===== config.mk =====
export PLATFORM = asap7
export DESIGN_NAME = secret_operand_feeder
export DESIGN_NICKNAME = d
export VERILOG_FILES = /design/src/rtl/secret_operand_feeder.sv
export SDC_FILE = /design/constraint.sdc
export NUM_CORES = 1
export LEC_CHECK = 0
export BUFFER_PORTS_ARGS = -buffer_cell BUFx2_ASAP7_75t_R
export CAP_MARGIN = 15
export CORE_UTILIZATION = 55
export CORNER = BC
export DETAILED_ROUTE_END_ITERATION = 12
export PLACE_DENSITY = 0.82
export SYNTH_ARGS = -nofsm -noshare
export SYNTH_HDL_FRONTEND = slang
export SYNTH_SLANG_ARGS = --single-unit

===== constraint.sdc =====
# times in ps, capacitances in fF
create_clock -name clk -period 310 [get_ports clk]
set_input_delay 46.5 -clock clk [delete_from_list [all_inputs] [get_ports clk]]
set_output_delay 46.5 -clock clk [all_outputs]
set_load 0.5 [all_outputs]

===== src/rtl/secret_operand_feeder.sv =====
// Operand-preparation stage for the per-coefficient add/subtract ALU.
// Holds one public coefficient together with its multiples 2a, 3a and 4a, and streams the
// packed 4-bit two's-complement secret coefficients of a 64-bit word as sign-magnitude
// select codes, one per cycle, under a valid/ready handshake.
module secret_operand_feeder #(
    parameter int unsigned A_W    = 13,
    parameter int unsigned COEF_W = 4,
    parameter int unsigned N_COEF = 16
) (
    input  logic                     clk,
    input  logic                     rst,
    input  logic [A_W-1:0]           a_in,
    input  logic                     a_load,
    input  logic [N_COEF*COEF_W-1:0] s_word,
    input  logic                     s_load,
    output logic                     s_ready,
    output logic                     out_valid,
    input  logic                     out_ready,
    output logic [3:0]               s_out,
    output logic                     last_out,
    output logic [A_W-1:0]           a_out,
    output logic [A_W-1:0]           ax2_out,
    output logic [A_W-1:0]           ax3_out,
    output logic [A_W-1:0]           ax4_out,
    output logic                     err_range
);

    localparam int unsigned WORD_W = N_COEF * COEF_W;
    localparam int unsigned IDX_W  = (N_COEF > 1) ? $clog2(N_COEF) : 1;
    localparam logic [IDX_W-1:0] LAST_IDX = IDX_W'(N_COEF - 1);

    typedef enum logic [0:0] {
        StIdle,
        StStream
    } state_e;

    state_e             state_q, state_d;
    logic [IDX_W-1:0]   idx_q, idx_d;
    logic [WORD_W-1:0]  word_q, word_d;
    logic [A_W-1:0]     a_q, a_d;
    logic [A_W-1:0]     ax2_q, ax2_d;
    logic [A_W-1:0]     ax3_q, ax3_d;
    logic [A_W-1:0]     ax4_q, ax4_d;
    logic               err_q, err_d;

    logic               at_last;
    logic               fire;
    logic               accept;
    logic [COEF_W-1:0]  nib;
    int                 nib_val;
    logic [3:0]         code;
    logic               nib_oor;

    // Handshake: a word may be taken while idle, or in the same cycle the last nibble leaves.
    always_comb begin
        out_valid = (state_q == StStream);
        at_last   = (idx_q == LAST_IDX);
        fire      = out_valid && out_ready;
        s_ready   = (state_q == StIdle) || (fire && at_last);
        accept    = s_load && s_ready;
        last_out  = out_valid && at_last;
    end

    // Select the current nibble and convert it to a clamped sign-magnitude code.
    always_comb begin
        nib     = word_q[int'(idx_q) * COEF_W +: COEF_W];
        nib_val = int'($signed(nib));
        nib_oor = 1'b0;
        code    = 4'b0000;
        if (nib_val > 4) begin
            nib_oor = 1'b1;
            code    = 4'b0100;
        end else if (nib_val < -4) begin
            nib_oor = 1'b1;
            code    = 4'b1100;
        end else if (nib_val < 0) begin
            code = {1'b1, 3'(-nib_val)};
        end else begin
            // Zero lands here, so a zero magnitude never carries the sign bit.
            code = {1'b0, 3'(nib_val)};
        end
        s_out = out_valid ? code : 4'b0000;
    end

    // Stream control: advance on fire, reload on accept (accept wins for back-to-back words).
    always_comb begin
        state_d = state_q;
        idx_d   = idx_q;
        word_d  = word_q;
        err_d   = err_q;
        if (fire) begin
            if (nib_oor) begin
                err_d = 1'b1;
            end
            if (at_last) begin
                state_d = StIdle;
                idx_d   = '0;
            end else begin
                idx_d = idx_q + 1'b1;
            end
        end
        if (accept) begin
            word_d  = s_word;
            idx_d   = '0;
            state_d = StStream;
        end
    end

    // Multiples are only captured while idle so they stay stable for a whole stream.
    always_comb begin
        a_d   = a_q;
        ax2_d = ax2_q;
        ax3_d = ax3_q;
        ax4_d = ax4_q;
        if (a_load && (state_q == StIdle)) begin
            a_d   = a_in;
            ax2_d = a_in << 1;
            ax3_d = a_in + (a_in << 1);
            ax4_d = a_in << 2;
        end
    end

    // State registers with synchronous reset taking priority over everything.
    always_ff @(posedge clk) begin
        if (rst) begin
            state_q <= StIdle;
            idx_q   <= '0;
            word_q  <= '0;
            a_q     <= '0;
            ax2_q   <= '0;
            ax3_q   <= '0;
            ax4_q   <= '0;
            err_q   <= 1'b0;
        end else begin
            state_q <= state_d;
            idx_q   <= idx_d;
            word_q  <= word_d;
            a_q     <= a_d;
            ax2_q   <= ax2_d;
            ax3_q   <= ax3_d;
            ax4_q   <= ax4_d;
            err_q   <= err_d;
        end
    end

    assign a_out     = a_q;
    assign ax2_out   = ax2_q;
    assign ax3_out   = ax3_q;
    assign ax4_out   = ax4_q;
    assign err_range = err_q;

endmodule


# Word-level counts from Yosys, hierarchy flattened
# Cells that the tools add are included.
totals:
  wordCells: 38
  register_bits: 119
  in_bits: 82
  out_inout_bits: 60
classes:
  addsub: 3
  mux: 10
  magnitude_cmp: 3
  shifts: 1
  n_reduce_logical: 11
  n_eq_ne: 1
  bitwise_logic: 1
op_table:
  columns: ["operator", "n"]
  rows:
  - ["64-bit by 7-bit variable part select with 4-bit output", 1]
  - ["4-bit 2-to-1 mux", 5]
  - ["13-bit adder", 1]
  - ["1-bit logical AND", 5]
  - ["1-bit 2-to-1 mux", 5]
  - ["4-bit by 1-bit adder with 4-bit output (second input constant)", 1]
  - ["4-bit equality test (second input constant)", 1]
  - ["4-bit > comparator (second input constant)", 1]
  - ["4-bit by 1-bit < comparator with 1-bit output (second input constant)", 1]
  - ["4-bit by 3-bit < comparator with 1-bit output (second input constant)", 1]
  - ["2-bit AND reduction", 2]
  - ["2-bit nonzero test", 2]
  - ["3-bit negator", 1]
  - ["2-bit OR reduction", 1]
  - ["1-bit logical OR", 1]
  - ["1-bit inverter", 1]

# Depth between registers and ports, before layout
# Gate-level depths: netlist of the first run.
logic_depth:
  ltp_word: 6
  depth_mapped: 9
  depth_no_buf: 7

# Worst setup path after synthesis of the first run
# OpenSTA, ideal clock, no wires.
synth_timing:
  kind: "reg2out"
  startpoint: "register idx_q[2]"
  endpoint: "output s_out[0]"
  t_arrival_ps: 209.4
  t_required_ps: 263.5
  path_slack_ps: 54.1
  path_stages_with_launch: 8
  n_path_buf: 1
  cell_sequence: "DFFHQNx1 > BUFx2 > AND2x4 > OA211x2 > OR4x1 > AOI211x1 > XNOR2x1 > AND3x2"
synth_via:
  elab_chain_cells: 6
  word_cells_on_any_way: 9
  cone_classes: "add/sub: 1; order compare: 3; shift: 1; mux: 4"
synth_lines:
  columns: ["item", "line", "text"]
  rows:
  - ["from (decl)", "38", "logic [IDX_W-1:0] idx_q, idx_d;"]
  - ["from (signal assigned)", "136", "idx_q <= idx_d;"]
  - ["64-bit by 7-bit variable part select with 4-bit output (*)", "66", "nib = word_q[int'(idx_q) * COEF_W +: COEF_W];"]
  - ["4-bit by 1-bit < comparator with 1-bit output / 3-bit negator (equally long branches)", "76, 77", null]
  - ["4-bit 2-to-1 mux", "76", "end else if (nib_val < 0) begin"]
  - ["4-bit 2-to-1 mux", "73", "end else if (nib_val < -4) begin"]
  - ["4-bit 2-to-1 mux (*)", "70", "if (nib_val > 4) begin"]
  - ["4-bit 2-to-1 mux (*)", "82", "s_out = out_valid ? code : 4'b0000;"]
  - ["to (decl)", "19", "output logic [3:0] s_out,"]
# Every way passes the cells marked *; elsewhere a longest branch is shown, timed or not.

# Worst setup path in the final report of the first run
layout_timing:
  startpoint: "register idx_q[0]"
  endpoint: "output s_out[0]"
# Same word-level chain as after synthesis.

==> flow_metrics.env, run 1 <==
export IMPL_num_vias=5640
export IMPL_fin_skew_ps=3.236
export IMPL_cts_tree="built"
export IMPL_rows=42
export IMPL_worstPathRequired_ps=264
export IMPL_die_x_um=13.67
export IMPL_synth_area_top_cells="DFFHQNx1 (37%), OA211x2 (17%), NAND2x1 (8.9%)"
export IMPL_grt_pass1_vias=5424
export IMPL_yosysTopAreaCellShare_pct=36.99
export IMPL_max_freq_mhz=3035
export IMPL_min_path_type="primary input to flip-flop"
export IMPL_period_needed_ps=329.5
export IMPL_io_buffers=138
export IMPL_gp_congestion=0.5611
export IMPL_wl_per_cell_um=2.024
export IMPL_syn_cell_area_um2=74.90
export IMPL_die_h_um=13.67
export IMPL_synthArstFlopShare_pct=0
export IMPL_hold_viol=0
export IMPL_grt_usage_pct=10.41
export IMPL_whs_ps=8.790
export IMPL_ant_nets=0
export IMPL_first_iter_violations=173
export IMPL_end_kind="output port"
export IMPL_worst_setup_path_type="flip-flop to output port"
export IMPL_grt_max_degree=47
export IMPL_crit_path_max_incr_delay_ps=57
export IMPL_cts_path_max_buffers=2
export IMPL_vdd_drop_max_mv=5.026
export IMPL_setup_tns_ps=-60.47
export IMPL_worstMarginPinSlew_ps=131.3
export IMPL_synth_warnings=1
export IMPL_r2r_end="word_q[7]$_SDFFE_PP0P_"
export IMPL_io_pins=142
export IMPL_final_setup_viol_count=4
export IMPL_syn_to_final_growth_pct=15.90
export IMPL_crit_chain="BUFx6f -> BUFx4f -> OA211x2 -> OR4x1 -> AOI211x1 -> XNOR2x1 -> AND3x2 -> BUFx3"
export IMPL_finalPower_w=0.001176
export IMPL_rr_worst_depth=7
export IMPL_holdCritStartpoint="rst"
export IMPL_post_route_util_pct=65.94
export IMPL_grt_pass1_wl_mm=2.475
export IMPL_hold_depth=2
export IMPL_vias_per_cell=7.130
export IMPL_h_tree_depth=3
export IMPL_grt_overflow=0
export IMPL_drc_errors=0
export IMPL_p_leak_nw=56.73
export IMPL_synth_top_area_cell="DFFHQNx1"
export IMPL_power_density_nw_per_um2=13550
export IMPL_syn_inst=604
export IMPL_path_buf_inv=3
export IMPL_r2r_slack_ps=59
export IMPL_drv_cap=0
export IMPL_violations="setup timing"
export IMPL_ys_seq_elements=95
export IMPL_path_max_fanout=5
export IMPL_finalMaxSlewViolations=0
export IMPL_relSlewSlack_pct=58.98
export IMPL_diodes=0
export IMPL_nets=784
export IMPL_numCtsBuffers=9
export IMPL_start_kind="flip-flop"
export IMPL_dieArea_um2=186.8
export IMPL_arrival_ps=283
export IMPL_clk_latency_ps=49
export IMPL_coreArea_um2=131.7
export IMPL_postSynthAreaPerCell_um2=0.1240
export IMPL_rsz0062_at_grt="true"
export IMPL_status="complete, but fails checks"
export IMPL_clk_pin_slew_ps=22
export IMPL_synth_cell_type_count=37
export IMPL_crit_path_top_delay_cell="DFFHQNx2"
export IMPL_synth_common_cells="OA211x2 (107), DFFHQNx1 (95), NAND2x1 (76), BUFx2 (63), INVx1 (61)"
export IMPL_start_util_pct=56.89
export IMPL_synth_most_common_cell="OA211x2"
export IMPL_ys_seq_area_share_pct=36.99
export IMPL_drive_above_1_share_pct=50.64
export IMPL_synth_top_flop_cell="DFFHQNx1"
export IMPL_cts_sinks=95
export IMPL_hold_end="out_valid$_SDFFE_PP0P_"
export IMPL_timing_final_crit_share_pct=106.3
export IMPL_rr_startpoint="idx_q[0]$_SDFFE_PP0P_"
export IMPL_cts_root_buf="BUFx4"
export IMPL_wl_mm=1.601
export IMPL_dr_pass1_iters=4
export IMPL_dp_hpwl_mm=1.180
export IMPL_timing_final_ws_setup_ps=-19.53
export IMPL_crit_family="flip-flops"
[layout by cell type, fill, tap and decap left out, types with 5 or more instances in the layout]
cell type and instances:
BUFx4 9, BUFx3 15, NAND2x1 75, OAI21x1 5, OA21x2 13, INVx1 60
OR3x1 15, BUFx6f 5, XNOR2x2 14, OR2x2 15, AO21x1 55, AND3x1 12
DFFHQNx1 92, OA211x2 107, BUFx2 137, BUFx4f 5, AO22x1 6, NOR2x1 9
AND2x2 18
[where the power goes]
part	switching (W)	total (W)	leakage, nW	internal, W
Sequential	0.0000236	0.000527	15.5	0.000503
Clock	0.000161	0.000384	2.36	0.000222
Combinational	0.000114	0.000266	38.9	0.000152
Total	0.000299	0.00118	56.7	0.000878
[per-layer routing]
| metal | vias to the layer above | wire length (um) | global-route usage [%] |
|---|---|---|---|
| M7 | - | 0 | 0 |
| M6 | 0 | 0 | 0 |
| M5 | 0 | 77 | 3.638 |
| M4 | 74 | 191 | 5.071 |
| M3 | 345 | 769 | 20.83 |
| M2 | 2992 | 562 | 21.48 |
| M1 | 2229 | - | - |
[through the flow]
stage	setup WS (ps)	std cells	cell area [um^2]
2_1_floorplan	54.09	606	74.98
3_3_place_gp	27.02	767	82.90
3_5_place_dp	23.33	767	82.90
4_1_cts	-18.32	790	86.33
5_1_grt	-27.83	791	86.81
6_report	-19.53	791	86.81
[state kept, by name (all words and copies together) (netlist names)]
signal	flops
word_q	64
ax3_out	12
a_out	13
idx_q	4
err_range	1
out_valid	1
[cell type report]
type                    count  area [um^2]
clock buffers              15        2.581
clock inverters             1      0.07290
fillers                   682        44.85
inverters                  62        2.770
multi-input cells         371        38.53
flip-flops and latches     95        27.75
well taps                  84        2.449
tie cells                   3       0.1312
repair buffers            160        12.52
[cells by family (layout without fill, tap and decap cells)]
| group | count (synthesis) | in the layout | synth area share, % |
|---|---|---|---|
| XOR/XNOR | 18 | 18 | 3.893 |
| AO/OA/AOI/OAI | 196 | 196 | 28.50 |
| AND/OR/NAND/NOR | 157 | 157 | 18.75 |
| other | 1 | 3 | 0.05840 |
| buffers and inverters | 137 | 238 | 11.82 |
| flip-flops | 95 | 95 | 36.99 |
[how the worst max path moves through the flow]
stage	startpoint	end	depth (start not counted)
CTS	idx_q[1]$_SDFFE_PP0P_	s_out[1]	9
detailed placement	idx_q[1]$_SDFFE_PP0P_	s_out[0]	9
floorplan	idx_q[2]$_SDFFE_PP0P_	s_out[0]	7
global route	idx_q[1]$_SDFFE_PP0P_	s_out[0]	8
global placement	idx_q[1]$_SDFFE_PP0P_	s_out[0]	9
finish	idx_q[0]$_SDFFE_PP0P_	s_out[0]	8
[repair_timing]
item / 4_1_cts / 5_1_grt
gates resized for setup: 9 / 10
setup buffers: 5 / 1
endpoints found under the setup margin: 4 / 4
hold buffers: 0 / 0
cloned: 2 / 0
pin swaps: 2 / 5
Note: power is estimated with default switching activity, not from simulation.
==> inputs of run 2 (changes only) <==
- BUFFER_PORTS_ARGS: -buffer_cell BUFx2_ASAP7_75t_R -> default
- CORE_UTILIZATION: 55 -> 63
- CTS_CLUSTER_DIAMETER: default -> 50
- DONT_BUFFER_PORTS: default -> 1
- PLACE_DENSITY: 0.82 -> 0.81
==> run 2 against run 1 <==
Effect of this change: the run still ends with setup timing unresolved; sequential power hardly changed; first-iteration DRC count is 40% lower; register-to-register slack better by 2 ps; routed wire length is 6.7% lower; critical path depth stayed put; global-route usage is 0.51 points higher; die area is 11% lower; maximum frequency is 4.6% higher; sequential cell count stayed put; clock skew is 0.12 ps lower; hold slack worse by 5.7 ps; sequential share of layout area is 4.5 points higher; critical path type unchanged; highest routed layer unchanged.
==> flow_metrics.env, run 2 (same netlist as run 1, synthesis figures left out) <==
export IMPL_status="complete, but fails checks"
export IMPL_violations="setup timing"
export IMPL_layout_commonest_cell="OA211x2"
export IMPL_layout_common_cells="OA211x2 (107), DFFHQNx1 (92), NAND2x1 (75)"
export IMPL_dieArea_um2=166.5
export IMPL_grt_overflow=0
export IMPL_grt_pass1_wl_mm=2.321
export IMPL_hold_end="ax3_out[11]$_SDFFE_PP0P_"
export IMPL_wl_mm=1.493
export IMPL_rsz0062_at_grt="true"
export IMPL_r2r_end="word_q[36]$_SDFFE_PP0P_"
export IMPL_m4WireLength_um=178
export IMPL_gp_congestion=0.5704
export IMPL_grt_usage_pct=10.92
export IMPL_clk_pin_slew_ps=21
export IMPL_die_x_um=12.90
export IMPL_hold_viol=0
export IMPL_wl_m2_um=486
export IMPL_vdd_drop_max_mv=11.47
export IMPL_min_path_type="primary input to flip-flop"
export IMPL_drv_cap=0
export IMPL_h_tree_depth=3
export IMPL_rows=40
export IMPL_dr_pass1_iters=4
export IMPL_path_buf_inv=2
export IMPL_holdCritStartpoint="rst"
export IMPL_start_kind="flip-flop"
export IMPL_finalMaxSlewViolations=0
export IMPL_crit_chain="BUFx3 -> INVx5 -> OA211x2 -> OR3x1 -> OA211x2 -> OR2x2 -> XOR2x2 -> AO21x1"
export IMPL_path_max_fanout=19
export IMPL_fin_skew_ps=3.120
export IMPL_wl_per_cell_um=2.279
export IMPL_worst_path_stages=8
export IMPL_crit_family="compound AO/OA/AOI/OAI gates"
export IMPL_drive_above_1_share_pct=38.96
export IMPL_vias_per_cell=7.742
export IMPL_cts_path_max_buffers=2
export IMPL_crit_path_max_incr_delay_ps=51
export IMPL_syn_to_final_growth_pct=1.636
export IMPL_timing_final_ws_setup_ps=-5.041
export IMPL_combPwrFrac_pct=20.9
export IMPL_die_h_um=12.90
export IMPL_cts_sinks=95
export IMPL_worst_setup_path_type="flip-flop to output port"
export IMPL_rr_worst_depth=7
export IMPL_io_buffers=0
export IMPL_startpoint="idx_q[0]$_SDFFE_PP0P_"
export IMPL_period_needed_ps=315.0
export IMPL_coreArea_um2=117.2
export IMPL_cts_tree="built"
export IMPL_place_area_um2=72.55
export IMPL_io_pins=142
export IMPL_rr_startpoint="idx_q[1]$_SDFFE_PP0P_"
export IMPL_start_util_pct=63.89
export IMPL_hold_depth=2
export IMPL_worstMarginPinSlew_ps=148.9
export IMPL_grt_pass1_vias=4800
export IMPL_diodes=0
export IMPL_r2r_slack_ps=61
export IMPL_timing_final_crit_share_pct=101.6
export IMPL_sw_frac_of_total_pct=27.06
export IMPL_grt_max_degree=34
export IMPL_postLayoutCellArea_um2=76.12
export IMPL_end_kind="output port"
export IMPL_drc_errors=0
export IMPL_clk_latency_ps=49
export IMPL_dp_slack_ps=33.95
export IMPL_relSlewSlack_pct=53.48
export IMPL_largest_register_ffs=64
export IMPL_final_setup_viol_count=3
export IMPL_cpMostUsedCell="OA211x2"
export IMPL_cts_root_buf="BUFx4"
export IMPL_max_freq_mhz=3174
export IMPL_power_density_nw_per_um2=13550
export IMPL_worstPathRequired_ps=264
export IMPL_fillers=612
export IMPL_dp_hpwl_mm=1.081
export IMPL_internal_power_w=0.0007524
export IMPL_numCtsBuffers=9
export IMPL_first_iter_violations=104
export IMPL_num_vias=5071
export IMPL_ant_nets=0
export IMPL_setup_tns_ps=-13.75
export IMPL_power_switching_w=0.0002792
export IMPL_arrival_ps=269
export IMPL_clkPwrFrac_pct=28.1
export IMPL_max_flop_register="word_q"
export IMPL_p_seq_share_pct=50.9
export IMPL_nets=653
export IMPL_dr_wl_m3_um=722
export IMPL_p_leak_nw=49.31
export IMPL_crit_path_top_delay_cell="DFFHQNx2"
==> run 2: cell count changes in the layout (fill, tap and decap cells not counted), moves of 2 or more <==
cell    before  now
BUFx2      137   10
BUFx3       15    9
BUFx4f       5    1
BUFx6f       5    8
AND2x2      18   20
AND2x4       3    1
BUFx24       3    1
INVx3        1    3
INVx5        0    2
==> run 2: timing repair <==
item                                    in CTS  in global routing
pin swaps                                    6                  1
setup buffers                                7                  0
resized for setup                            9                  0
hold endpoints to repair                     1                 10
endpoints found under the setup margin       3                  3
hold buffers                                 2                  8
cloned                                       2                  0
==> run 2: worst max-delay path by stage <==
stage                    end
floorplan           s_out[0]
global placement    s_out[0]
detailed placement  s_out[0]
CTS                 s_out[0]
global route        s_out[0]
finish              s_out[1]
==> run 2: worst reg2reg max path: stages, from the launching register on <==
cell and delay, ps:
DFFHQNx2 50, BUFx6f 25, OR4x1 37, OAI21x1 16, NAND2x2 34, BUFx6f 41, NAND2x1 18, OA211x2 20
==> run 2: power groups by stage <==
stage	combinational (W)	clock [W]	sequential, W
final	0.000216	0.000290	0.000526
after global routing	0.000226	0.000306	0.000527
after CTS	0.000213	0.000292	0.000526
after detailed placement	0.000207	0	0.000542
after global placement	0.000204	0	0.000543
after floorplan	0.000212	0	0.000539
==> run 2: metal layers <==
layer,part of all wire (%),up-vias,global-route usage [%]
M1,-,1967,-
M2,33,2631,21.34
M3,48,362,21.59
M4,12,111,5.291
M5,7.1,0,5.714
M6,0,0,0
M7,0,-,0
==> run 2: layout make-up <==
class	instances	area [um^2]	share of cell area, %
sequential	95	27.75	36.45
tie	3	0.1312	0.1724
timing repair buffer	29	2.989	3.926
clock buffer	11	1.473	1.934
tap	80	2.333	3.065
clock inverter	4	0.3208	0.4214
inverter	62	2.770	3.639
multi-input combinational	371	38.36	50.39
==> run 2: per-stage QoR <==
stage / std cells / util (%) / total power, W / hold slack (ps)
finish: 655 / 64.94 / 0.001032 / 3.069
global route: 655 / 64.94 / 0.001059 / 0.01681
CTS: 647 / 64.44 / 0.001031 / 0.7877
detailed placement: 621 / 61.89 / 0.0007493 / 42.58
global placement: 621 / 61.89 / 0.0007468 / 42.52
floorplan: 606 / - / 0.0007511 / 42.71
==> inputs of run 3 (changes only) <==
--- a/config.mk
+++ b/config.mk
@@ -7,4 +7,5 @@
 export LEC_CHECK = 0
 export CAP_MARGIN = 15
+export CORE_MARGIN = 2.5
 export CORE_UTILIZATION = 63
 export CORNER = BC
==> constraint.sdc (replaced) <==
# times in ps, capacitances in fF
create_clock -name clk -period 310 [get_ports clk]
set_input_delay 0 -clock clk [delete_from_list [all_inputs] [get_ports clk]]
set_output_delay 0 -clock clk [all_outputs]
set_load 0.5 [all_outputs]
==> run 3 against run 2 <==
Effect of this change: the run ends with hold timing unresolved; utilization increased by 18 points; critical path depth is the same; maximum frequency grew 5.6%; routed wire length is 38% higher; total power increased by 14%; final cell count up 40%; non-clock buffer count grew 262; sequential cell count did not move; cell area increased by 25%; clock-buffer cell count is 4 higher.
==> flow_metrics.env, run 3 (same netlist as run 1, synthesis figures left out) <==
export IMPL_status="complete, but fails checks"
export IMPL_violations="hold timing"
export IMPL_fin_skew_ps=3.624
export IMPL_setup_tns_ps=0
export IMPL_die_x_um=15.90
export IMPL_vdd_drop_max_mv=8.153
export IMPL_worstMarginPinSlew_ps=145.3
export IMPL_hold_viol=23
export IMPL_wl_mm=2.067
export IMPL_drive_above_1_share_pct=57.71
export IMPL_end_kind="output port"
export IMPL_dieArea_um2=252.9
export IMPL_dp_cells=618
export IMPL_layout_commonest_cell="BUFx2"
export IMPL_drc_errors=0
export IMPL_num_vias=6522
export IMPL_numCtsBuffers=9
export IMPL_start_kind="flip-flop"
export IMPL_nets=915
export IMPL_min_path_type="primary input to flip-flop"
export IMPL_grt_usage_pct=8.018
export IMPL_grt_max_degree=83
export IMPL_first_iter_violations=239
export IMPL_clk_latency_ps=51
export IMPL_cts_resized_gates=0
export IMPL_wl_per_cell_um=2.259
export IMPL_grt_overflow=0
export IMPL_ant_nets=0
export IMPL_cts_sinks=95
export IMPL_finalMaxSlewViolations=0
export IMPL_worstPathRequired_ps=310
export IMPL_p_leak_nw=60.20
export IMPL_max_flop_register="word_q"
export IMPL_max_freq_mhz=3351
export IMPL_h_tree_depth=3
export IMPL_io_buffers=0
export IMPL_syn_to_final_growth_pct=26.65
export IMPL_dr_pass1_iters=4
export IMPL_largest_register_ffs=64
export IMPL_vias_per_cell=7.128
export IMPL_power_density_nw_per_um2=12450
export IMPL_die_h_um=15.90
export IMPL_path_max_fanout=21
export IMPL_arrival_ps=298
export IMPL_period_needed_ps=298.4
export IMPL_whs_ps=-18.99
export IMPL_postLayoutCellArea_um2=94.86
export IMPL_worst_setup_path_type="flip-flop to output port"
export IMPL_io_pins=142
export IMPL_post_cts_setup_buffers=0
export IMPL_final_setup_viol_count=0
export IMPL_diodes=0
export IMPL_dp_hpwl_mm=1.225
export IMPL_grt_pass1_wl_mm=2.567
export IMPL_cts_tree="built"
export IMPL_layout_cells_non_filler=915
export IMPL_gp_congestion=0.5791
export IMPL_grt_pass1_vias=5204
export IMPL_clk_pin_slew_ps=21
export IMPL_fillers=464
export IMPL_drv_cap=0
export IMPL_cts_hold_buf=128
export IMPL_cts_root_buf="BUFx4"
export IMPL_timing_final_crit_share_pct=96.27
export IMPL_coreArea_um2=114.3
export IMPL_rows=39
export IMPL_cts_path_max_buffers=2
export IMPL_layout_common_cells="BUFx2 (283), OA211x2 (107), DFFHQNx1 (95)"
export IMPL_place_area_um2=72.05
export IMPL_relSlewSlack_pct=54.60
export IMPL_rsz0062_at_grt="false"
export IMPL_start_util_pct=65.53
-- run 3: cell type report --
class / instances / area [um^2] / area share (%)
Multi-Input combinational cell: 371 / 38.36 / 40.44
Sequential cell: 95 / 27.70 / 29.20
Timing Repair Buffer: 291 / 21.40 / 22.56
Inverter: 62 / 2.741 / 2.890
Tap cell: 78 / 2.274 / 2.398
Clock buffer: 15 / 2.245 / 2.367
Tie cell: 3 / 0.1312 / 0.1383
-- run 3: layer usage --
layer | track usage (%) | wire (um) | vias to the layer above
M3 | 16.32 | 1074 | 557
M2 | 14.59 | 587 | 3341
M4 | 5.016 | 269 | 128
M6 | 0 | 0 | 0
M5 | 3.281 | 135 | 4
M1 | - | - | 2492
M7 | 0 | 0 | -
-- run 3: path summary, 6_finish.rpt --
check                         startpoint                 endpoint  slack, ps  cells past startpoint
setup / recovery   idx_q[0]$_SDFFE_PP0P_                 s_out[0]         12                      8
hold / removal                s_word[40]  word_q[40]$_SDFFE_PP0P_        -19                      3
setup reg to reg   idx_q[1]$_SDFFE_PP0P_  word_q[58]$_SDFFE_PP0P_         40                      8
hold reg to reg   err_range$_SDFFE_PP0P_   err_range$_SDFFE_PP0P_         47                      2
-- run 3: where the power goes --
part	switching [W]	internal, W	leakage, nW	total, W
clock	0.000155	0.000189	1.96	0.000344
combinational	0.000127	0.000182	42.9	0.000309
sequential	0.0000237	0.000504	15.3	0.000527
total	0.000306	0.000874	60.2	0.00118
-- run 3: worst max-delay path, stage by stage (launching register included) --
cell and delay, ps:
DFFHQNx1 43, BUFx3 31, INVx3 24, OA211x2 36
AO21x1 16, AND3x1 14, AOI211x1 32, XNOR2x1 24
AND3x2 23
-- run 3: stage by stage --
stage               setup WS [ps]  hold WS, ps  util, %   power, W
finish                      11.58       -18.99    83.00   0.001181
global route               0.4668       -21.03    83.00   0.001204
CTS                         13.20       -43.15    73.17   0.001120
detailed placement          60.85       -3.537    63.04  0.0007470
global placement            64.68       -3.556    63.04  0.0007450
floorplan                   90.66        11.08        -  0.0007511
